### src/rtl/pattern_gen.sv
// Streaming test-pattern generator: one pixel per valid request, one cycle of latency.
// The mode and the scroll offset change only on the (0,0) pixel, which is also the frame boundary.
module pattern_gen #(
    parameter int                  C_x_bits      = 7,
    parameter int                  C_y_bits      = 8,
    parameter int                  C_square_log2 = 3,
    parameter logic [C_x_bits-1:0] C_scroll_step = {{(C_x_bits-1){1'b0}}, 1'b1},
    parameter int                  C_frame_bits  = 8
) (
    input  logic                    clki,
    input  logic                    resn,
    input  logic [C_x_bits-1:0]     x,
    input  logic [C_y_bits-1:0]     y,
    input  logic                    valid,
    input  logic [1:0]              mode,
    input  logic                    mode_stb,
    input  logic                    scroll_en,
    input  logic [15:0]             color_a,
    input  logic [15:0]             color_b,
    output logic [15:0]             color,
    output logic                    color_valid,
    output logic                    frame_start,
    output logic [C_frame_bits-1:0] frame_cnt
);

    typedef enum logic [1:0] {
        MODE_CHECKER  = 2'd0,
        MODE_SOLID    = 2'd1,
        MODE_BARS     = 2'd2,
        MODE_GRADIENT = 2'd3
    } mode_t;

    mode_t                   pending_mode_q, pending_mode_d;
    mode_t                   active_mode_q, active_mode_d;
    logic [C_x_bits-1:0]     offset_q, offset_d;
    logic [C_frame_bits-1:0] frame_cnt_q, frame_cnt_d;
    logic [15:0]             color_q, color_d;
    logic                    color_valid_q, color_valid_d;
    logic                    frame_start_q, frame_start_d;

    logic                    boundary;
    logic [C_x_bits-1:0]     xs;
    logic [15:0]             pixel;

    function automatic logic [15:0] bar_color(input logic [2:0] idx);
        logic [15:0] c;
        case (idx)
            3'd0:    c = 16'hFFFF;
            3'd1:    c = 16'hFFE0;
            3'd2:    c = 16'h07FF;
            3'd3:    c = 16'h07E0;
            3'd4:    c = 16'hF81F;
            3'd5:    c = 16'hF800;
            3'd6:    c = 16'h001F;
            default: c = 16'h0000;
        endcase
        return c;
    endfunction

    always_comb begin
        boundary       = valid && (x == '0) && (y == '0);
        pending_mode_d = mode_stb ? mode_t'(mode) : pending_mode_q;
        active_mode_d  = active_mode_q;
        offset_d       = offset_q;
        frame_cnt_d    = frame_cnt_q;

        // The boundary pixel already sees the new mode/offset, including a same-cycle strobe.
        if (boundary) begin
            active_mode_d = pending_mode_d;
            frame_cnt_d   = frame_cnt_q + C_frame_bits'(1);
            if (scroll_en) begin
                offset_d = offset_q + C_scroll_step;
            end
        end

        xs = x + offset_d;

        case (active_mode_d)
            MODE_CHECKER:  pixel = (xs[C_square_log2] ^ y[C_square_log2]) ? color_a : color_b;
            MODE_SOLID:    pixel = color_a;
            MODE_BARS:     pixel = bar_color(xs[C_x_bits-1 -: 3]);
            default:       pixel = {xs[C_x_bits-1 -: 5], y[C_y_bits-1 -: 6], 5'b0};
        endcase

        color_d       = valid ? pixel : color_q;
        color_valid_d = valid;
        frame_start_d = boundary;
    end

    always_ff @(posedge clki or negedge resn) begin
        if (!resn) begin
            pending_mode_q <= MODE_CHECKER;
            active_mode_q  <= MODE_CHECKER;
            offset_q       <= '0;
            frame_cnt_q    <= '0;
            color_q        <= 16'h0000;
            color_valid_q  <= 1'b0;
            frame_start_q  <= 1'b0;
        end else begin
            pending_mode_q <= pending_mode_d;
            active_mode_q  <= active_mode_d;
            offset_q       <= offset_d;
            frame_cnt_q    <= frame_cnt_d;
            color_q        <= color_d;
            color_valid_q  <= color_valid_d;
            frame_start_q  <= frame_start_d;
        end
    end

    assign color       = color_q;
    assign color_valid = color_valid_q;
    assign frame_start = frame_start_q;
    assign frame_cnt   = frame_cnt_q;

    // Low coordinate bits only matter for some modes/parameterisations.
    logic unused_bits;
    assign unused_bits = ^{xs, y};

endmodule

### config.mk
export PLATFORM = ihp-sg13g2
export DESIGN_NAME = pattern_gen
export DESIGN_NICKNAME = d
export VERILOG_FILES = /design/src/rtl/pattern_gen.sv
export SDC_FILE = /design/constraint.sdc
export NUM_CORES = 1
export LEC_CHECK = 0
export BUFFER_PORTS_ARGS = -buffer_cell sg13g2_buf_2
export CORE_ASPECT_RATIO = 0.8
export CORE_MARGIN = 20
export CORE_UTILIZATION = 45
export DETAILED_ROUTE_END_ITERATION = 8
export GPL_ROUTABILITY_DRIVEN = 1
export PLACE_DENSITY = 0.87
export SLEW_MARGIN = 15
export SYNTH_ARGS = -nofsm -noshare
export SYNTH_HDL_FRONTEND = slang
export SYNTH_SLANG_ARGS = --single-unit
### constraint.sdc
create_clock -name clki -period 1.6 [get_ports clki]
set_input_delay 0.08 -clock clki [delete_from_list [all_inputs] [get_ports clki]]
set_output_delay 0.08 -clock clki [all_outputs]
set_load 0.01 [all_outputs]
* Word level (Yosys, flattened, before mapping) *
Cells that the tools add are included.

word-level totals
  register bits after elaboration = 37
  input bits = 54
  output and inout port bits = 26
  logic and storage cells = 32

operators by class
  add/sub/neg operators = 3
  equality and inequality tests = 8
  muxes and demuxes = 7
  bitwise operators = 1
  reduce and logical (&&, ||, !) cells = 6

operators with widths
  operator                                        number
  one-hot mux 16 bit (7 select lines)             1
  one-hot mux 16 bit (3 select lines)             1
  two-way mux 16 bit                              1
  two-way mux 7 bit                               2
  == test 3 bit (second input constant)           3
  adder 8 x 1 -> 8 bit (second input constant)    1
  zero test 8 bit                                 1
  adder 7 x 1 -> 7 bit (second input constant)    1
  adder 7 bit                                     1
  zero test 7 bit                                 1
  == test 3 x 2 -> 1 bit (second input constant)  2
  two-way mux 2 bit                               2
  == test 3 x 1 -> 1 bit (second input constant)  1
  zero test 3 bit                                 1
  == test 2 x 1 -> 1 bit (second input constant)  1
  == test 2 bit (second input constant)           1
  logical AND 1 bit                               2
  zero test 2 bit                                 1
  XOR 1 bit                                       1

* Logic depth before layout (Yosys ltp) *
Gate-level depths: netlist of run 1.

  word-level depth = 8
  gate-level depth with buffers = 13
  depth with buffers taken out = 10

* Worst setup path before layout of run 1 *
OpenSTA, ideal clock, no wires.

  kind = input -> register
  start = input y[3]
  end = register color_q[13], in the netlist color[13]
  setup time = 128 ps
  arrival = 1612 ps
  required time = 1472 ps
  slack = -141 ps
  stages on the path = 11
  path buffers = 1
  path through = or4_1 or4_1 buf_4 nor2_2 a221oi_1 nor3_2 a21oi_1 nor3_1 mux2_1 a221oi_1 a21oi_1

on the way
  cells in the longest elaborated chain, start to end = 7
  elaborated cells between the ends (all ways) = 19
  those cells by class = add/sub: 1; eq/ne: 8; mux: 5; bitwise: 1; reduce/logical: 4

RTL lines
  item                                                                       RTL line  source
  from (decl)                                                                13        input logic [C_y_bits-1:0] y,
  zero test 8 bit                                                            61        boundary = valid && (x == '0) && (y == '0);
  logical AND 1 bit                                                          61
  two-way mux 7 bit                                                          68        if (boundary) begin
  adder 7 bit                                                                76        xs = x + offset_d;
  == test 3 bit (tied with other cells)                                      47        case (idx)
  one-hot mux 16 bit (7 select lines) or two-way mux 16 bit (tied branches)  47, 79
  one-hot mux 16 bit (3 select lines) (*)                                    78        case (active_mode_d)
  to (signal assigned)                                                       104       color_q <= color_d;
  to (decl)                                                                  37        logic [15:0] color_q, color_d;

Mark *: on every way between the ends. The rest lies on a longest branch, timed or not.
A chain may end at the register's enable or synchronous reset.

* Worst setup path in the final report of run 1 *
  start = input y[7]
  end = register color_q[15], in the netlist color[15]

on the way
  cells in the longest elaborated chain, start to end = 7
  elaborated cells between the ends (all ways) = 19
  those cells by class = add/sub: 1; eq/ne: 8; mux: 5; bitwise: 1; reduce/logical: 4

RTL lines
  item                                                                       RTL line
  zero test 8 bit (*)                                                        61
  logical AND 1 bit (*)                                                      61
  two-way mux 7 bit                                                          68
  adder 7 bit                                                                76
  == test 3 bit (tied with other cells)                                      47
  one-hot mux 16 bit (7 select lines) or two-way mux 16 bit (tied branches)  47, 79
  one-hot mux 16 bit (3 select lines) (*)                                    78

Marks and branches as above.

==> results of run 1 <==
[logic make-up (layout without fill, tap and decap cells)]
| logic type | Yosys count | in the layout | synth area share |
|---|---|---|---|
| XOR/XNOR | 27 | 27 | 0.0961 |
| AND/OR/NAND/NOR | 70 | 70 | 0.163 |
| AO/OA/AOI/OAI | 58 | 58 | 0.154 |
| buffers and inverters | 36 | 234 | 0.0578 |
| flip-flops | 37 | 37 | 0.444 |
| multiplexers | 19 | 19 | 0.0845 |
[repair_timing]
item / CTS / global route
hold endpoints to repair: 0 / 0
pin swaps: 26 / 18
endpoints found under the setup margin: 16 / 20
resized for setup: 20 / 14
setup buffers: 14 / 7
[power groups by stage]
stage	registers, mW	clock network, mW	logic (mW)
after floorplan	1.33	0	0.135
after global placement	1.32	0	0.284
after detailed placement	1.32	0	0.297
after CTS	1.31	0.435	0.310
after global routing	1.31	0.468	0.343
final	1.31	0.430	0.322
[state kept, by name (all words and copies together), names as in the netlist]
| name | cells |
|---|---|
| frame_start | 1 |
| frame_cnt | 8 |
| offset_q | 7 |
| active_mode_q | 2 |
| color | 16 |
| pending_mode_q | 2 |
| color_valid | 1 |
[worst reg2reg max path: cells and delay by family, from the launching register on]
kind | cells | stage delay (ns)
simple gates | 4 | 0.50
flops | 1 | 0.20
buf+inv | 1 | 0.14
compound gates | 4 | 0.56
xor+xnor | 2 | 0.31
[layer usage]
layer / part of all wire / GRT usage / vias up
Metal5: 0.00024 / 0 / -
Metal1: - / - / 1308
Metal3: 0.41 / 0.134 / 175
Metal4: 0.077 / 0.00177 / 2
Metal2: 0.51 / 0.235 / 1273
[final cells by class]
class                           instances  area [um^2]  area share
Clock inverter                          3         16.3     0.00275
Inverter                               31          169      0.0284
Clock buffer                            9          131      0.0220
Multi-Input combinational cell        174         2140       0.360
Timing Repair Buffer                  191         1680       0.282
Sequential cell                        37         1810       0.305
[final timing paths]
check	slack [ns]	cells past startpoint	endpoint	startpoint
worst max register to register	-0.24	11	color[15]	offset_q[0]
worst max-delay path	-0.27	15	color[15]	y[7]
min in group clki	0.07	2	pending_mode_q[0]	mode[0]
worst min-delay path	0.06	1	frame_cnt[5]	resn
worst min register to register	0.28	1	frame_cnt[7]	frame_cnt[7]
max in group asynchronous	0.99	3	frame_cnt[1]	resn
[synth_stat cells (4+ instances only)]
library cell	number	area, um^2
a21oi_1	19	172
nand2_1	14	102
mux2_1	19	345
a22oi_1	17	184
and2_1	4	36.3
dfrbpq_1	37	1810
nand3_1	9	81.6
inv_1	31	169
nor2_1	10	72.6
xnor2_1	23	334
xor2_1	4	58.1
nor4_1	9	98.0
o21ai_1	8	72.6
nor3_1	7	63.5
a221oi_1	10	145
==> metrics.cfg, run 1 <==
[sta]
hold_slack_ns=0.0613
fin_crit_sh=1.17
fmax_mhz=536
slew_headroom=0.907
setup_slack_ns=-0.267
timing.setup.tns_ns=-3.73
fin_skew_ns=0.00731
rsz0062_at_grt=yes
setup_viol=16
drv_fanout=0
min_period_ns=1.87
tightest_slew_ns=0.232
hold_viol=0
finalMaxSlewViolations=0

[clock_network]
worstSkewPairLatency_ns=0.23
clock-sinks=37
htreeDepth=3
cts-root-buf=buf_4
numCtsBuffers=9
clockBufferDepth=2
cts_tree=done
clkSlewWorstSetupHoldPaths_ns=0.05
ctsHoldBuffers=0

[detailed_routing]
wl_mm=12.5
metal2_length_mm=6.42
route.detailed.drc=0
wl_metal4_um=961
antenna_left=0
metal3_length_mm=5.15
dr_total_vias=2758
drt_pass1_iterations=4
avgViaCountPerCell=6.20
dr.first_iter.drc_count=216
drt-wirelength-per-cell_um=28.2

[pwr]
p_sw_mw=0.398
leakage_nw=201
pwr-share-seq=0.636
ir_drop_v=0.00472
switching_share=0.193
intPower_mw=1.67
clock_power_share=0.208
power_density_nw_per_um2=347
pwr-share-comb=0.156
finalPower_mw=2.07

[synthesis]
synth.net_count=301
synth_ff_type=dfrbpq_1
synthCells=247
synth_cell_type_count=31
yosys_warnings=1
syn_avg_cell_area_um2=16.5
synth_sequential_area_ratio=0.444
synth.cell_area_um2=4080
ys_ff_latch=37

[cells_and_area]
fillCellCount=370
fin_nets=498
mostFrequentLayoutCells=92 x buf_1, 91 x buf_2, 36 x dfrbpq_1
drive_gt1_frac=0.306
fin_cells=445
layout_commonest_cell=buf_1
diodes=0
fin_util=0.706
area_growth_pct=45.7
fin_area_um2=5940

[flow_run]
drv_cap=0

[critical_path]
worst_setup_path_end_kind=flop
crit_buf_inv=5
crit_type=in -> reg
crit_family=simple AND/OR/NAND/NOR gates
crit_chain=buf_16 > or4_1 > buf_1 > or4_1 > buf_2 > nor4_2 > xnor2_1 > buf_1 > a21oi_2 > a22oi_1 > nand3_1 > buf_4 > xor2_1 > a221oi_1 > a21oi_1
max_stage_delay_ns=0.23
worst-path-max-fanout=4
cp-start-kind=input pin
worst_path_max_delay_cell=or4_1
worstPathRequired_ns=1.70
cp.arrival_ns=1.96

[floorplanning]
nWellTaps=0
std_cell_rows=21
die_y_um=125
start_util=0.484
core_area_um2=8420
die-area_um2=18300
die_x_um=146
io_pins=80

[global_route]
track_usage=0.0894
gr-total-overflow=0
antenna_found_initial=0
grt_pass1_wl_mm=18.2
grt_max_degree=9
grt_pass1_vias=2627

[place]
placed_cell_area_um2=5450
dp_hpwl_mm=9.56
portBuffers=79
gp_congestion=0.518
dp_cells=412
place_ws_ns=-0.495

[run_status]
status=complete, but fails checks
violations=negative setup slack

[min_path]
hold_path_class=in -> async

Power figures use the tool's default switching activity.
==> run 2: changes to the inputs <==
--- a/config.mk
+++ b/config.mk
@@ -11,7 +11,8 @@
 export CORE_UTILIZATION = 45
 export DETAILED_ROUTE_END_ITERATION = 8
 export GPL_ROUTABILITY_DRIVEN = 1
-export PLACE_DENSITY = 0.87
+export PLACE_DENSITY = 0.75
+export REMOVE_ABC_BUFFERS = 1
 export SLEW_MARGIN = 15
 export SYNTH_ARGS = -nofsm -noshare
 export SYNTH_HDL_FRONTEND = slang
==> run 2 against run 1 <==
The run still ends with negative setup slack unresolved. Core utilization down 2.0 points. Clock skew hardly changed. Setup slack better by 0.068 ns. Clock-buffer cell count unchanged. Non-clock buffer count down 16. Clock power about the same. Maximum frequency up 3.8%. Worst hold slack improved by 0.0080 ns. Sequential power about the same. Critical path depth down 2. Die area unchanged. Largest power group unchanged.
==> metrics.cfg, run 2 (synthesis gave the netlist of run 1 again) <==
[run_status]
status=complete, but fails checks
violations=negative setup slack

[cells_and_area]
layout_commonest_cell=buf_2
mostFrequentLayoutCells=94 x buf_2, 74 x buf_1, 36 x dfrbpq_1
area_growth_pct=41.5
diodes=0
largest_reg_flops=16
fin_area_um2=5770
fin_nets=482
drive_gt1_frac=0.301
fin_util=0.685

[flow_run]
drv_cap=0

[sta]
drv_fanout=0
hold_viol=0
finalMaxSlewViolations=0
setup_slack_ns=-0.199
fin_skew_ns=0.00730
hold_slack_ns=0.0693
setup_viol=16
tightest_slew_ns=0.246
timing.setup.tns_ns=-2.34
rsz0062_at_grt=yes
slew_headroom=0.902
fmax_mhz=556
min_period_ns=1.80
fin_crit_sh=1.12

[critical_path]
cp-start-kind=input pin
r2r_start=offset_q[0]
rr_endpoint=color[10]
crit_buf_inv=3
worstPathRequired_ns=1.70
crit_family=simple AND/OR/NAND/NOR gates
worst_path_max_delay_cell=or4_1
worst_setup_path_end_kind=flop
crit_type=in -> reg
worst-path-max-fanout=6
rr_worst_depth=11
crit_chain=buf_8 > or4_1 > or4_1 > buf_2 > nor4_2 > xnor2_1 > buf_2 > a221oi_1 > o21ai_1 > nand3_1 > xnor2_1 > a21oi_2 > a22oi_1
cp.arrival_ns=1.90
r2r_slack_ns=-0.15
max_stage_delay_ns=0.23

[pwr]
pwr-share-comb=0.149
ir_drop_v=0.00362
leakage_nw=207
p_sw_mw=0.384
switching_share=0.187
intPower_mw=1.66
pwr-share-seq=0.639
clock_power_share=0.211
power_density_nw_per_um2=355
finalPower_mw=2.05

[detailed_routing]
dr.first_iter.drc_count=105
dr_total_vias=2438
route.detailed.drc=0
avgViaCountPerCell=5.68
antenna_left=0
wl_mm=10.8
drt-wirelength-per-cell_um=25.2
drt_pass1_iterations=4

[global_route]
antenna_found_initial=0
track_usage=0.0817
grt_pass1_wl_mm=16.6
gr-total-overflow=0
grt_max_degree=9
grt_pass1_vias=2538

[min_path]
holdPathStages=2
hold_end=pending_mode_q[0]
hold_start=mode[0]
hold_path_class=in -> reg

[floorplanning]
std_cell_rows=21
nWellTaps=0
die_x_um=146
start_util=0.484
io_pins=80
die_y_um=125
core_area_um2=8420
die-area_um2=18300

[place]
gp_congestion=0.541
portBuffers=79
dp_hpwl_mm=8.72
placed_cell_area_um2=5390

[clock_network]
clockBufferDepth=2
worstSkewPairLatency_ns=0.23
cts-root-buf=buf_4
htreeDepth=3
cts_tree=done
clkSlewWorstSetupHoldPaths_ns=0.04
numCtsBuffers=9
clock-sinks=37

## run 2: final cells by class
type / instances / area (um^2)
Clock buffer: 9 / 131
Clock inverter: 3 / 16.3
Fill cell: 403 / 2650
Inverter: 31 / 169
Multi-Input combinational cell: 174 / 2100
Sequential cell: 37 / 1810
Timing Repair Buffer: 175 / 1550
## run 2: power by group through the flow
stage          clock network (mW)  registers (mW)  logic [mW]
2_1_floorplan                   0            1.33       0.117
3_3_place_gp                    0            1.32       0.284
3_5_place_dp                    0            1.32       0.292
4_1_cts                     0.448            1.31       0.304
5_1_grt                     0.479            1.31       0.333
6_report                    0.433            1.31       0.306
## run 2: worst max path at each step
| stage | start | end | depth (start not counted) |
|---|---|---|---|
| floorplan | y[3] | color[11] | 10 |
| global placement | y[1] | color[9] | 13 |
| detailed placement | y[1] | color[10] | 13 |
| CTS | y[7] | color[15] | 13 |
| global route | y[7] | color[6] | 13 |
| finish | y[7] | color[10] | 13 |
## run 2: what timing repair did
item / in CTS / in global routing
pin swaps: 29 / 16
endpoints found under the setup margin: 16 / 20
setup buffers: 8 / 4
resized for setup: 17 / 8
hold buffers: 0 / 0
## run 2: metal layers
metal | vias up | routed length, um | global-route usage
Metal2 | 1056 | 5110 | 0.190
Metal4 | 0 | 621 | 0.00380
Metal5 | - | 0 | 0
Metal3 | 104 | 5080 | 0.139
Metal1 | 1278 | - | -
## run 2: worst register-to-register path, stage by stage, from the launching register on
cell and delay [ns]:
dfrbpq_2 0.19, and2_2 0.13, nand3_1 0.11, nor4_2 0.15
xnor2_1 0.16, buf_2 0.12, a221oi_1 0.09, o21ai_1 0.07
nand3_1 0.19, xnor2_1 0.17, a21oi_2 0.15, a22oi_1 0.09
## run 2: metrics by stage
stage               worst slack [ns]  std cells
finish                        -0.199        429
global route                  -0.277        429
global placement              -0.306        405
CTS                          -0.0912        425
detailed placement            -0.390        405
floorplan                     -0.250        242
==> run 3: changes to the inputs <==
--- a/config.mk
+++ b/config.mk
@@ -5,7 +5,7 @@
 export SDC_FILE = /design/constraint.sdc
 export NUM_CORES = 1
 export LEC_CHECK = 0
-export BUFFER_PORTS_ARGS = -buffer_cell sg13g2_buf_2
+export BUFFER_PORTS_ARGS = -buffer_cell sg13g2_buf_4
 export CORE_ASPECT_RATIO = 0.8
 export CORE_MARGIN = 20
 export CORE_UTILIZATION = 45
==> run 3 against run 2 <==
The flow still finishes with violations (negative setup slack). Critical endpoint is now color[15]. First-iteration DRC count rose by 55%. Power increased by 3.0%. Largest power group unchanged. Sequential power about the same. Maximum frequency increased by 0.48%. Non-clock buffer count is 24 higher.
==> metrics.cfg, run 3 (synthesis gave the netlist of run 1 again) <==
[run_status]
status=complete, but fails checks
violations=negative setup slack

[pwr]
ir_drop_v=0.00501
power_density_nw_per_um2=329
leakage_nw=175
finalPower_mw=2.11

[detailed_routing]
dr_total_vias=2520
wl_mm=11.4
antenna_left=0
metal3_length_mm=5.04
dr.first_iter.drc_count=163
drt_pass1_iterations=6
wl_metal4_um=426
metal2_length_mm=5.91
route.detailed.drc=0
drt-wirelength-per-cell_um=25.1
avgViaCountPerCell=5.56

[clock_network]
cts_tree=done
cts-root-buf=buf_4
clock-sinks=37
clockBufferDepth=2
worstSkewPairLatency_ns=0.23
htreeDepth=3
numCtsBuffers=9
clkSlewWorstSetupHoldPaths_ns=0.04
ctsHoldBuffers=0

[critical_path]
r2r_slack_ns=-0.14
worstPathRequired_ns=1.71
rr_worst_depth=13
worst_path_max_delay_cell=or4_1
crit_type=in -> reg
r2r_start=offset_q[0]
rr_endpoint=color[15]
worst_setup_path_end_kind=flop
cpMostUsedCell=buf_1
cp-start-kind=input pin
worst-path-max-fanout=6
crit_chain=buf_8 > or4_1 > or4_1 > buf_1 > nor4_2 > xnor2_1 > buf_2 > buf_1 > a221oi_1 > o21ai_1 > nand3_1 > buf_1 > xor2_1 > a221oi_1 > a21oi_1
max_stage_delay_ns=0.24
cp.arrival_ns=1.90

[sta]
tightest_slew_ns=0.258
drv_fanout=0
setup_slack_ns=-0.190
slew_headroom=0.897
fin_crit_sh=1.12
hold_viol=0
rsz0062_at_grt=yes
finalMaxSlewViolations=0
setup_viol=16
min_period_ns=1.79
fmax_mhz=559
fin_skew_ns=0.00618

[floorplanning]
start_util=0.484
die-area_um2=18300
io_pins=80
core_area_um2=8420
die_y_um=125
nWellTaps=0
die_x_um=146
std_cell_rows=21

[cells_and_area]
mostFrequentLayoutCells=101 x buf_1, 87 x buf_4, 35 x dfrbpq_1
fin_area_um2=6410
largest_reg_flops=16
multiInputGateArea_um2=2130
fin_nets=506
drive_gt1_frac=0.289
seqCellArea_um2=1820
fillCellCount=389
layout_commonest_cell=buf_1
area_growth_pct=57.2
diodes=0

[global_route]
grt_pass1_vias=2553
grt_pass1_wl_mm=17.3
grt_max_degree=9
antenna_found_initial=0
track_usage=0.0846
gr-total-overflow=0

[place]
gp_congestion=0.545
dp_hpwl_mm=8.95
placed_cell_area_um2=5830
portBuffers=79

[min_path]
hold_start=scroll_en
holdPathStages=3
hold_path_class=in -> reg
hold_end=offset_q[0]

[flow_run]
drv_cap=0

==> run 3: cell types whose count changed in the layout (fill, tap and decap cells not counted), sizes merged <==
cell / before / now
buf: 184 / 208
==> run 3: worst max-delay path by stage <==
stage | start | end | slack (ns) | cells past startpoint
2_1_floorplan | y[3] | color[11] | -0.25 | 10
3_3_place_gp | y[3] | color[10] | -0.33 | 12
3_5_place_dp | y[3] | color[7] | -0.38 | 12
4_1_cts | offset_q[0] | color[12] | -0.08 | 12
5_1_grt | y[7] | color[12] | -0.29 | 14
6_report | y[7] | color[15] | -0.19 | 15
==> run 3: cell type report <==
cell class,count,area share
Timing Repair Buffer,199,0.335
Multi-Input combinational cell,174,0.332
Sequential cell,37,0.283
Inverter,31,0.0263
Clock buffer,9,0.0204
Clock inverter,3,0.00255
==> run 3: power by group <==
| part | internal [mW] | switching [mW] |
|---|---|---|
| Combinational | 0.218 | 0.151 |
| Clock | 0.212 | 0.217 |
| Sequential | 1.29 | 0.0180 |
==> run 3: metrics by stage <==
| step | std cells | utilization | TNS, ns | hold slack, ns | setup slack [ns] |
|---|---|---|---|---|---|
| after detailed placement | 405 | 0.692 | -5.67 | 0.271 | -0.379 |
| after CTS | 440 | 0.745 | -0.623 | 0.0270 | -0.0784 |
| after global routing | 453 | 0.761 | -3.73 | 0.0250 | -0.291 |
| final | 453 | 0.761 | -1.93 | 0.0358 | -0.190 |
| after global placement | 405 | 0.692 | -4.92 | 0.263 | -0.334 |
| after floorplan | 242 | - | -2.88 | 0.112 | -0.250 |
==> run 3: what timing repair did <==
item,CTS,global route
gates resized for setup,18,5
endpoints found under the hold margin,0,0
setup buffers,24,13
pin swaps,23,18
endpoints found under the setup margin,16,20
==> run 3: worst max-delay path: cells and delay by family <==
family                 cells  cell delay [ns]
AND/OR/NAND/NOR            4             0.76
buffers and inverters      5             0.47
AO/OA/AOI/OAI              4             0.35
XOR/XNOR                   2             0.24
==> run 3: routing by layer <==
layer,share of wire,vias to the layer above,GRT usage
Metal1,-,1330,-
Metal4,0.037,0,0.00380
Metal3,0.44,76,0.134
Metal2,0.52,1114,0.210
Metal5,0,-,0
